## config.mk

```make
export PLATFORM = asap7
export DESIGN_NAME = mips_alu_mc
export DESIGN_NICKNAME = d
export VERILOG_FILES = /design/src/rtl/mips_alu_pkg.sv /design/src/rtl/alu_iter_muldiv.sv /design/src/rtl/mips_alu_mc.sv
export SDC_FILE = /design/constraint.sdc
export NUM_CORES = 1
export LEC_CHECK = 0
export BUFFER_PORTS_ARGS = -buffer_cell BUFx4_ASAP7_75t_R
export CAP_MARGIN = 40
export CELL_PAD_IN_SITES_DETAIL_PLACEMENT = 1
export CELL_PAD_IN_SITES_GLOBAL_PLACEMENT = 2
export CORE_MARGIN = 1.2
export CORE_UTILIZATION = 41
export CORNER = BC
export CTS_CLUSTER_DIAMETER = 8
export DETAILED_ROUTE_END_ITERATION = 8
export HOLD_SLACK_MARGIN = 2.0
export PLACE_DENSITY_LB_ADDON = 0.25
export SLEW_MARGIN = 40
export SYNTH_ARGS = -nofsm -noshare
export SYNTH_HDL_FRONTEND = slang
export SYNTH_HIERARCHICAL = 1
export SYNTH_MINIMUM_KEEP_SIZE = 0
export SYNTH_SLANG_ARGS = --single-unit
```

## constraint.sdc

```tcl
# times in ps, capacitances in fF
create_clock -name clk -period 503 [get_ports clk]
set_input_delay 25.15 -clock clk [delete_from_list [all_inputs] [get_ports clk]]
set_output_delay 25.15 -clock clk [all_outputs]
set_load 2 [all_outputs]
```

## src/rtl/mips_alu_pkg.sv

```systemverilog
// mips_alu_pkg: ALU opcodes and FSM state type shared by the mips_alu_mc slice.
package mips_alu_pkg;
  localparam logic [3:0] ALU_AND  = 4'b0000;
  localparam logic [3:0] ALU_OR   = 4'b0001;
  localparam logic [3:0] ALU_ADD  = 4'b0010;
  localparam logic [3:0] ALU_SUB  = 4'b0110;
  localparam logic [3:0] ALU_SLT  = 4'b0111;
  localparam logic [3:0] ALU_MUL  = 4'b1000;
  localparam logic [3:0] ALU_DIVU = 4'b1001;
  typedef enum logic [1:0] {IDLE, BUSY, DONE} state_t;
endpackage

```

## src/rtl/alu_iter_muldiv.sv

```systemverilog
// alu_iter_muldiv: one-bit-per-cycle unsigned shift-add multiplier / restoring divider.
// The divider half is built only when ALU_DIVU_EN is defined.
module alu_iter_muldiv #(
  parameter int WIDTH = 32
) (
  input  logic             clk,
  input  logic             rst_n,
  input  logic             start,
  input  logic             mode,
  input  logic [WIDTH-1:0] a,
  input  logic [WIDTH-1:0] b,
  output logic             done,
  output logic [WIDTH-1:0] hi,
  output logic [WIDTH-1:0] lo
);
  localparam int CNT_W = $clog2(WIDTH) + 1;
  logic [2*WIDTH-1:0] p, p_nxt;
  logic [WIDTH-1:0] m;
  logic [CNT_W-1:0] cnt;
  assign done = cnt == CNT_W'(WIDTH);
  assign {hi, lo} = p;
`ifdef ALU_DIVU_EN
  logic md;
  logic [WIDTH:0] x;
  logic [WIDTH+1:0] y, s;
  // One adder serves both: add multiplicand to HI, or subtract divisor from shifted remainder.
  always_comb begin
    x = md ? p[2*WIDTH-1:WIDTH-1] : {1'b0, p[2*WIDTH-1:WIDTH]};
    y = md ? ~{2'b0, m} : (p[0] ? {2'b0, m} : '0);
    s = {1'b0, x} + y + (WIDTH+2)'(md);
    p_nxt = md ? {(s[WIDTH+1] ? p[2*WIDTH-2:WIDTH-1] : s[WIDTH-1:0]), p[WIDTH-2:0], ~s[WIDTH+1]}
               : {s[WIDTH:0], p[WIDTH-1:1]};
  end
  always_ff @(posedge clk or negedge rst_n)
    if (!rst_n) md <= 1'b0;
    else if (start) md <= mode;
`else
  logic [WIDTH:0] s;
  assign s = {1'b0, p[2*WIDTH-1:WIDTH]} + (p[0] ? {1'b0, m} : '0);
  assign p_nxt = {s, p[WIDTH-1:1]};
`endif
  always_ff @(posedge clk or negedge rst_n)
    if (!rst_n) begin
      p   <= '0;
      m   <= '0;
      cnt <= '0;
    end else if (start) begin
      p   <= {{WIDTH{1'b0}}, mode ? a : b};
      m   <= mode ? b : a;
      cnt <= '0;
    end else if (!done) begin
      p   <= p_nxt;
      cnt <= cnt + CNT_W'(1);
    end
endmodule

```

## src/rtl/mips_alu_mc.sv

```systemverilog
// mips_alu_mc: multi-cycle MIPS execute ALU with valid/ready handshakes.
// Define ALU_DIVU_EN to build iterative DIVU (op 1001); otherwise it is an undefined op.
module mips_alu_mc
  import mips_alu_pkg::*;
#(
  parameter int WIDTH      = 32,
  parameter bit SLT_SIGNED = 1'b1
) (
  input  logic             clk,
  input  logic             rst_n,
  input  logic             in_valid,
  output logic             in_ready,
  input  logic [3:0]       alu_op,
  input  logic [WIDTH-1:0] operand1,
  input  logic [WIDTH-1:0] operand2,
  output logic             out_valid,
  input  logic             out_ready,
  output logic [WIDTH-1:0] result,
  output logic [WIDTH-1:0] result_hi,
  output logic             zero,
  output logic             div_by_zero
);
`ifdef ALU_DIVU_EN
  localparam bit DIVU_EN = 1'b1;
`else
  localparam bit DIVU_EN = 1'b0;
`endif
  state_t state;
  logic [WIDTH-1:0] sc_res, md_hi, md_lo;
  logic lt, dz, iter, md_done;
  assign in_ready = state == IDLE;
  assign lt = SLT_SIGNED ? $signed(operand1) < $signed(operand2) : operand1 < operand2;
  assign sc_res = alu_op == ALU_ADD ? operand1 + operand2 :
                  alu_op == ALU_SUB ? operand1 - operand2 :
                  alu_op == ALU_AND ? operand1 & operand2 :
                  alu_op == ALU_OR  ? operand1 | operand2 :
                  alu_op == ALU_SLT ? {{(WIDTH-1){1'b0}}, lt} : '0;
  // Divide by zero short-circuits the iterative path and answers in one cycle.
  assign dz   = DIVU_EN && alu_op == ALU_DIVU && operand2 == '0;
  assign iter = alu_op == ALU_MUL || (DIVU_EN && alu_op == ALU_DIVU && operand2 != '0);
  alu_iter_muldiv #(.WIDTH(WIDTH)) u_md (
    .clk   (clk),
    .rst_n (rst_n),
    .start (in_valid && in_ready && iter),
    .mode  (alu_op == ALU_DIVU),
    .a     (operand1),
    .b     (operand2),
    .done  (md_done),
    .hi    (md_hi),
    .lo    (md_lo)
  );
  always_ff @(posedge clk or negedge rst_n)
    if (!rst_n) begin
      state       <= IDLE;
      out_valid   <= 1'b0;
      result      <= '0;
      result_hi   <= '0;
      zero        <= 1'b0;
      div_by_zero <= 1'b0;
    end else if (state == IDLE) begin
      if (in_valid) begin
        state       <= iter ? BUSY : DONE;
        out_valid   <= !iter;
        div_by_zero <= dz;
        if (!iter) begin
          result    <= dz ? '1 : sc_res;
          result_hi <= dz ? operand1 : '0;
          zero      <= !dz && sc_res == '0;
        end
      end
    end else if (state == BUSY) begin
      if (md_done) begin
        state     <= DONE;
        out_valid <= 1'b1;
        result    <= md_lo;
        result_hi <= md_hi;
        zero      <= md_lo == '0;
      end
    end else if (out_ready) begin
      state     <= IDLE;
      out_valid <= 1'b0;
    end
endmodule

```

== Word level (Yosys, flattened, before mapping) ==
Index checks and enable logic that the tools add are counted.
Storage, ports and cells
  register bits after elaboration: 170
  input bits: 72
  output and inout bits: 68
  logic and storage cells: 77
Cells by class
  add/sub/neg operators: 4
  magnitude comparators: 1
  equality and inequality tests: 12
  muxes and demuxes: 38
  bitwise operators: 2
  reduce and logical (&&, ||, !) cells: 12
Operator list (count)
  32-bit 2-to-1 mux: 17
  64-bit 2-to-1 mux: 2
  32-bit zero test: 2
  32-bit by 33-bit adder with 33-bit output: 1
  32-bit adder: 1
  32-bit AND: 1
  32-bit less-than comparator: 1
  32-bit bitwise OR: 1
  32-bit subtractor: 1
  2-bit 2-to-1 mux: 6
  6-bit 2-to-1 mux: 2
  1-bit 2-to-1 mux: 11
  4-bit by 3-bit equality test with 1-bit output, second input constant: 2
  4-bit equality test, second input constant: 2
  6-bit by 1-bit adder with 6-bit output, second input constant: 1
  6-bit equality test, second input constant: 1
  4-bit by 1-bit equality test with 1-bit output, second input constant: 1
  4-bit by 2-bit equality test with 1-bit output, second input constant: 1
  4-bit zero test: 1
  2-bit inequality test, second input constant: 2
  4-bit AND reduction: 1
  2-bit nonzero test: 2
  3-bit by 2-bit inequality test with 1-bit output, second input constant: 1
  3-bit AND reduction: 1
  6 further kinds: 7

== Logic depth before layout (Yosys ltp) ==
Gate-level depths: netlist (run 1).
  depth in word-level cells: 10
  depth in mapped cells: 15
  mapped depth without buffers: 14

== Hierarchy ==
Netlist (run 1), hierarchy kept.
By module, submodules not included
  alu_iter_muldiv: instances 1, cells an instance 1044, area each 128.916 um2, sequential area each 38.666 um2
  mips_alu_mc: instances 1, cells an instance 1062, area each 128.144 um2, sequential area each 25.398 um2

== Least setup slack after synthesis (run 1) ==
Ideal clock, no wire load.
  path kind: flip-flop to flip-flop
  from: register u_md.cnt[0]
  to: register zero
  setup time: 14.7 ps
  arrival time: 376.0 ps
  required time: 488.3 ps
  slack: 112.3 ps
  cell stages (with the launch flop): 14
  path buffers: 2
  period minus slack after synthesis: 390.7 ps
  cell sequence: DFFASRHQNx1 AND4x1 NAND3x1 INVx1 BUFx2 BUFx2 AND2x2 OA21x2 AND5x2 AND5x2 AND5x1 AND4x1 AND5x1 AO31x2
Between the ends
  word-level cells in the longest chain between the ends: 3
Ends and longest elaborated chain
  from (decl): line alu_iter_muldiv.sv:19  | logic [CNT_W-1:0] cnt;
  from (signal assigned): line alu_iter_muldiv.sv:53  | cnt <= cnt + CNT_W'(1);
  6-bit equality test: line alu_iter_muldiv.sv:20  | assign done = cnt == CNT_W'(WIDTH);
  via md_done: line mips_alu_mc.sv:30  | logic lt, dz, iter, md_done;
  2-bit nonzero test (no line)
  4-bit AND reduction (no line)
  to (signal assigned): line mips_alu_mc.sv:58  | zero <= 1'b0;
  to (signal assigned): line mips_alu_mc.sv:68  | zero <= !dz && sc_res == '0;
  to (signal assigned): line mips_alu_mc.sv:77  | zero <= md_lo == '0;
  to (decl): line mips_alu_mc.sv:20  | output logic zero,
The timed path passes the listed nets, and every way through them passes these cells.
A chain may end at the register's enable or synchronous reset.

== Final worst setup path (run 1) ==
Same ends and word-level chain as after synthesis.

==> results.md, run 1 <==
- Status: completed
- DP Area: between 200 and 300 um2
- Commonest non-fill, non-tap cell in the layout: INVx1
- Clock power share: 14.1%
- Final Hold Fails: 0
- Diode count: 0
- Mapped Area: approximately 260 um2
- Register area share after synthesis: between 20% and 30%
- Worst slew pin tran: 179 ps
- CP required: 549 ps
- Yosys cell types: 55
- Worst setup EP type: register
- Drt first pass iters: 4
- CTS Buf Count: 17
- Async set-or-reset flop fraction in the synthesized netlist: 100%
- Setup slack at placement: 114 ps
- Share of cells above drive strength 1: 36.9%
- Total Nets Final: 2367
- CTS tree: done
- Clk pin slew, worst setup/hold paths: 13 ps
- Vias: about 21000
- Final ANT Viol Nets: 0
- Die X: 27.4 um
- Share of the synthesized area in the top cell type: 24.9%
- Final-report max-slew violation count: 0
- Final Hold Slack: about 2.4 ps
- # fillers: 4093
- Core area: 620 um2
- Leakage power: about 170 nW
- Most used DFF post-synth: DFFASRHQNx1
- First-pass GRT wire length: 10800 um
- Worst ir drop on vdd: 5330 uV
- Placement row count: 92
- Final Cycle Share: 77.7%
- Most frequent cells in the layout: 245 x INVx1, 206 x AO21x1, 169 x DFFASRHQNx1, 169 x TIEHIx1, 162 x AND2x2
- Final WS setup: 112 ps
- Num Clock Sinks: 169
- RSZ-0062 raised after global routing: no
- Setup Viol. Count Final: 0
- P_sw: 1.77 mW
- Pwr dens: between 15000 and 20000 nW/um2
- Num ports: 140
- Rel. slew slack: between 40 and 50%
- Max clock buf depth: 2
- HPWL after DPL: 5570 um
- 1st-iter DRT viols: 634
- Detailed-route DRC error count: 0
- Worst-skew pair later-pin latency: 65 ps
- M3 Wirelength: 3630 um
- Largest fanout on the critical path: 35
- I/O Buffers: 138
- Initial Util: 41.5%
- Fin area: 282 um2
- Setup bufs post-CTS: 0
- Fin Clk Skew: about 8.4 ps
- Routed WL: between 7000 and 8000 um
- Seq cells post-synth: 169
- Gpl congestion: 0.622
- Fmax: approximately 2.6 GHz
- Worst endpoint data arrival time: 437 ps
- Drt wl/cell: approximately 2.9 um
- Hold buffers post-CTS: 11
- M2 WL: between 2000 and 3000 um
- Root buf cell: BUFx8
- Max_cap viols: 0
- Die H: 27.4 um
- Vias per cell: between 8 and 9
- Fin Setup TNS: 0 ps
- Global-route usage over all layers: about 11%
- Top post-synthesis cells by area: DFFASRHQNx1 25%, AO21x1 7.0%, OA211x2 5.8%
- Comb pwr share: 61.7%
- Crit path kind: reg2reg
- Largest area contributor in the netlist: DFFASRHQNx1
- Syn_area_per_cell: 0.122 um2
- CP startpoint kind: register
- Largest net degree at the start of global routing: 104
- Yosys warning total: 33
- CTS resizes: 0
- Vias in the first global route: about 19000
- WL M4: 486 um
- Cells after Synth: roughly 2100
- Max H-tree Level: 4
- Min cycle time layout: 391 ps
- Area grow syn2layout: 9.81%
- Net Sw Frac: 41.6%
- Min-Delay Path Class: in2reg
- P_int: 2.49 mW
- Die area: 753 um2
- Part of the power in registers: roughly a quarter
- Grt total ovfl: 0
==> final cells by class <==
cell class	count	area, um2	area share (%)
Tie cell	170	7.44	2.63
Clock inverter	14	2.81	0.997
Sequential cell	169	64.1	22.7
Tap cell	184	5.37	1.90
Timing Repair Buffer	175	17.8	6.30
Clock buffer	18	5.48	1.94
Inverter	248	10.9	3.86
Multi-Input combinational cell	1512	168	59.7
==> power by group through the flow <==
stage / Combinational (mW) / Sequential [mW] / Clock (mW)
finish: 2.63 / 1.03 / 0.599
global route: 2.73 / 1.05 / 0.622
CTS: 2.62 / 1.03 / 0.601
detailed placement: 2.61 / 1.04 / 0
global placement: 2.59 / 1.04 / 0
floorplan: 2.43 / 0.895 / 0
==> per-layer routing <==
layer	part of all wire, %	GRT usage [%]	up-vias
M7	0	0	-
M6	0	0	0
M5	2.5	2.15	0
M4	6.8	1.39	127
M3	51	23.3	988
M2	40	27.0	11960
M1	-	-	7620
==> cells in the mapped netlist, drive strengths merged (44+ instances only) <==
cell       number
AND2          162
NOR2           64
AOI21          54
MAJ            63
DFFASRHQN     169
OR3            56
AND3           71
AND4           44
XNOR2          77
OA21           71
OA211         128
XOR2           49
INV           248
AO21          210
BUF           174
AO32           51
NAND2         122
==> path summary, 6_finish.rpt <==
path / slack, ps / from / endpoint / cells after the start
setup / recovery: 112 / u_md/cnt[0]$_DFFE_PN0P_ / zero$_DFFE_PN0P_ / 11
hold / removal: 2 / operand2[21] / u_md/m[21]$_DFFE_PN0P_ / 4
setup reg to reg: 112 / u_md/cnt[0]$_DFFE_PN0P_ / zero$_DFFE_PN0P_ / 11
hold reg to reg: 40 / result[20]$_DFFE_PN0P_ / result[20]$_DFFE_PN0P_ / 1
max in group asynchronous: 401 / rst_n / result[0]$_DFFE_PN0P_ / 5
min in group asynchronous: 6 / rst_n / u_md/p[4]$_DFFE_PN0P_ / 4
==> through the flow <==
step | instances | total power, mW | utilization [%]
2_1_floorplan | 2273 | 3.33 | -
3_3_place_gp | 2437 | 3.62 | 43.9
3_5_place_dp | 2439 | 3.65 | 43.9
4_1_cts | 2482 | 4.25 | 45.4
5_1_grt | 2490 | 4.40 | 45.5
6_report | 2490 | 4.26 | 45.5
==> worst max-delay path, cell delays in order, from the launching register on <==
cell and delay [ps]:
DFFASRHQNx1 54, AND4x1 29, NAND3x1 10, INVx1 10, AND2x2 42, OA21x2 58, AND5x2 36, AND5x2 29
AND5x1 31, AND4x1 23, AND5x1 31, AO31x2 16
==> logic make-up (layout without fill, tap and decap cells) <==
kind of cell / after synthesis / count (layout) / synth area share (%)
AOI/OAI and AO/OA: 695 / 695 / 31.5
and+or+nand+nor: 626 / 626 / 22.7
DFF: 169 / 169 / 24.9
other: 3 / 170 / 0.0510
buffers and inverters: 422 / 455 / 9.52
xor gates and xnor gates: 126 / 126 / 7.91
adders and majority gates: 65 / 65 / 3.37
==> registers in the layout, summed over array words and instances, names as in the netlist <==
name       count
u_md/p        64
result        32
result_hi     32
u_md/m        32
u_md/cnt       6
out_valid      1
state          1
zero           1
Note: power is estimated with default switching activity, not from simulation.
==> run 2, diff against run 1 <==
--- a/config.mk
+++ b/config.mk
@@ -5,12 +5,13 @@
 export SDC_FILE = /design/constraint.sdc
 export NUM_CORES = 1
 export LEC_CHECK = 0
+export ABC_AREA = 1
 export BUFFER_PORTS_ARGS = -buffer_cell BUFx4_ASAP7_75t_R
 export CAP_MARGIN = 40
 export CELL_PAD_IN_SITES_DETAIL_PLACEMENT = 1
 export CELL_PAD_IN_SITES_GLOBAL_PLACEMENT = 2
 export CORE_MARGIN = 1.2
-export CORE_UTILIZATION = 41
+export CORE_UTILIZATION = 40
 export CORNER = BC
 export CTS_CLUSTER_DIAMETER = 8
 export DETAILED_ROUTE_END_ITERATION = 8
==> constraint.sdc (replaced) <==
# times in ps, capacitances in fF
create_clock -name clk -period 370 [get_ports clk]
set_input_delay 18.5 -clock clk [delete_from_list [all_inputs] [get_ports clk]]
set_output_delay 18.5 -clock clk [all_outputs]
set_load 2 [all_outputs]
==> run 2 against run 1 <==
Flip-flop and latch count did not move. Synthesized area grew 5.2%. Wire length up 5.8%. Design area rose by 7.7%. Largest cell class unchanged. Synthesized cell count grew 12%. Sequential power up 24%. Maximum frequency increased by 18%. Worst setup slack lost 73 ps. Largest power group unchanged. Worst hold slack better by 1.5 ps. First-iteration DRC count is 41% lower. Utilization rose by 0.19 points. Highest routed layer unchanged.
==> results.md, run 2 <==
- Status: completed
- # fillers: 4677 (+14%)
- Commonest non-fill, non-tap cell in the layout: INVx1
- Grt total ovfl: 0 (unchanged)
- Yosys warning total: 33 (unchanged)
- Final Util: 45.7% (+0.19 points)
- Drt wl/cell: 2.60 um (-9.7%)
- Critical Path Start: state[0]$_DFFE_PN0P_
- Setup Viol. Count Final: 0 (unchanged)
- Max clock buf depth: 2 (unchanged)
- Largest register by flop count: u_md/p
- Reg-to-Reg End: u_md/p[26]$_DFFE_PN0P_
- Fmax: 3.02 GHz (+18%)
- Worst-skew pair later-pin latency: 62 ps (-4 ps)
- Worst ir drop on vdd: 7590 uV (+42%)
- Top post-synthesis cells by area: DFFASRHQNx1 24%, NOR2x1 8.1%, AOI21x1 8.0%
- Async set-or-reset flop fraction in the synthesized netlist: 100% (unchanged)
- Drt first pass iters: 4 (unchanged)
- Reg2reg setup slack: 39 ps (-73 ps)
- Worst slew pin tran: 170 ps (-8.96 ps)
- Total Nets Final: 2743 (+16%)
- Max H-tree Level: 4 (unchanged)
- Hold path startpoint: operand1[3]
- M2 WL: 3070 um (+6.2%)
- Share of cells above drive strength 1: 24.8% (-12 points)
- First-pass GRT wire length: 11400 um (+5.9%)
- Detailed-route DRC error count: 0 (unchanged)
- Rel. slew slack: 46.7% (+2.8 points)
- Die X: 28.4 um (+3.5%)
- Crit path to: u_md/p[26]$_DFFE_PN0P_
- CP required: 425 ps (-124 ps)
- Fin Clk Skew: 6.44 ps (-1.97 ps)
- Final-report max-slew violation count: 0 (unchanged)
- Placement row count: 95 (+3.3%)
- Largest register FFs: 64 (unchanged)
- Final Cycle Share: 89.4% (+12 points)
- Num ports: 140 (unchanged)
- Setup bufs post-CTS: 0 (unchanged)
- Final Hold Fails: 0 (unchanged)
- Die H: 28.4 um (+3.5%)
- Cells after Synth: 2369 (+12%)
- RSZ-0062 raised after global routing: no
- Initial Util: 40.7% (-0.82 points)
- Vias in the first global route: 20178 (+7.1%)
- Fin Setup TNS: 0 ps (unchanged)
- Crit path kind: reg2reg
- Global-route usage over all layers: 11.2% (+0.097 points)
- Gpl congestion: 0.633 (+1.8%)
- I/O Buffers: 138 (unchanged)
- Share of the synthesized area in the top cell type: 23.7% (-1.2 points)
- Worst setup EP type: register
- Seq cells post-synth: 169 (unchanged)
- Most frequent cells in the layout: 392 x INVx1, 249 x NOR2x1, 248 x NAND2x1, 211 x AO21x1, 186 x AOI21x1
- Min-Delay Path Class: in2reg
- CP startpoint kind: register
- Die area: 806 um2 (+7.1%)
- CTS tree: done
- Largest net degree at the start of global routing: 97 (-6.7%)
- WL M4: 439 um (-9.7%)
- Vias: 21578 (+4.3%)
- Mapped Area: 270 um2 (+5.2%)
- Routed WL: 7600 um (+5.8%)
- Diode count: 0 (unchanged)
- Min cycle time layout: 331 ps (-59.9 ps)
- Worst endpoint data arrival time: 386 ps (-51 ps)
- Max_cap viols: 0 (unchanged)
- Clk pin slew, worst setup/hold paths: 15 ps (+2 ps)
- Final ANT Viol Nets: 0 (unchanged)
- Count leader, synth: INVx1
- Core area: 665 um2 (+7.3%)
- Largest area contributor in the netlist: DFFASRHQNx1
- CTS Buf Count: 17 (unchanged)
- List of most frequent post-synthesis cells: 393 x INVx1, 249 x NOR2x1, 248 x NAND2x1, 211 x AO21x1, 186 x AOI21x1
- 1st-iter DRT viols: 374 (-41%)
- Leakage power: 173 nW (+2.2%)
- Worst R2R Start: state[0]$_DFFE_PN0P_
- Num Clock Sinks: 169 (unchanged)
- Most used DFF post-synth: DFFASRHQNx1
- Register area share after synthesis: 23.7% (-1.2 points)
- HPWL after DPL: 6230 um (+12%)
- Root buf cell: BUFx8
- Syn_area_per_cell: 0.114 um2 (-6.5%)
- Area occupied by multi-input gates: 180 um2 (+7.0%)
- Area grow syn2layout: 12.5%
- Pwr dens: 20100 nW/um2 (+33%)
- Largest fanout on the critical path: 71 (+100%)
- Sequential standard cell area: 64.1 um2 (unchanged)
- FF-to-FF path depth: 10 (-1)
- M3 Wirelength: 3910 um (+7.9%)
- Vias per cell: 7.39 (-11%)
- Yosys cell types: 51 (-7.3%)
[run 2: changes by cell type after synthesis, moves of 52 or more]
cell	previous run	this run
NAND2x1	122	248
XNOR2x2	73	17
NOR2x1	64	249
OA21x2	71	123
AOI21x1	54	186
OAI21x1	43	181
OR3x1	56	3
AND2x2	162	89
BUFx2	152	70
INVx1	246	393
OA211x2	128	4
MAJx2	63	7
[run 2: cell type report]
cell class,count,area share (%)
clock inverter,12,0.690
inverter,402,5.85
timing repair buffer,205,6.56
multi-input combinational,1704,59.2
tap,238,2.28
sequential,169,21.1
tie,170,2.45
clock buffer,19,1.88
[run 2: how the worst min path moves through the flow]
stage / depth (start not counted) / endpoint / slack, ps
final: 4 / u_md/p[3]$_DFFE_PN0P_ / 4
after global routing: 4 / u_md/p[28]$_DFFE_PN0P_ / 3
after CTS: 4 / u_md/p[28]$_DFFE_PN0P_ / 2
after detailed placement: 1 / result_hi[25]$_DFFE_PN0P_ / 31
after global placement: 1 / result_hi[25]$_DFFE_PN0P_ / 30
after floorplan: 0 / out_valid$_DFFE_PN0P_ / 2
[run 2: per-layer routing]
layer  vias to the layer above  GRT usage [%]  part of all wire (%)
M1                        8166              -                     -
M2                       12417           26.9                    40
M3                         870           24.4                    52
M4                         125           1.07                   5.8
M5                           0           1.88                   2.3
M6                           0              0                     0
M7                           -              0                     0
[run 2: logic make-up after synthesis]
logic type	synth area share (%)
buffers and inverters	9.62
adders and majority gates	0.491
other	0.0485
DFF	23.7
AOI/OAI and AO/OA	33.3
xor gates and xnor gates	5.49
and+or+nand+nor	27.4
[run 2: report_power, final]
| part | internal (mW) | total, mW | switching, mW |
|---|---|---|---|
| clock network | 0.468 | 0.809 | 0.341 |
| logic | 1.60 | 4.02 | 2.42 |
| registers | 1.08 | 1.28 | 0.200 |
| total | 3.15 | 6.11 | 2.96 |
[run 2: per-stage QoR]
step	hold slack [ps]	total power, mW	area (um2)	worst slack, ps	instances
floorplan	1.60	4.73	278	80.2	2536
global placement	30.3	5.26	293	67.8	2847
detailed placement	30.6	5.30	293	63.0	2847
CTS	2.03	6.12	304	60.9	2918
global route	2.56	6.34	304	45.1	2919
finish	3.86	6.11	304	39.3	2919
[run 2: timing repair]
action                                 CTS  global route
resized for setup                        0             0
hold buffers                            40             0
endpoints found under the hold margin   69             0
[run 2: critical path, stage by stage (launching register included)]
cell         delay, ps
DFFASRHQNx1         49
AND2x2              33
AND4x1              35
AND2x2              21
INVx2                8
BUFx6f              19
BUFx16f             24
AO21x1              32
AO21x1              19
OA21x2              14
AO21x1              14
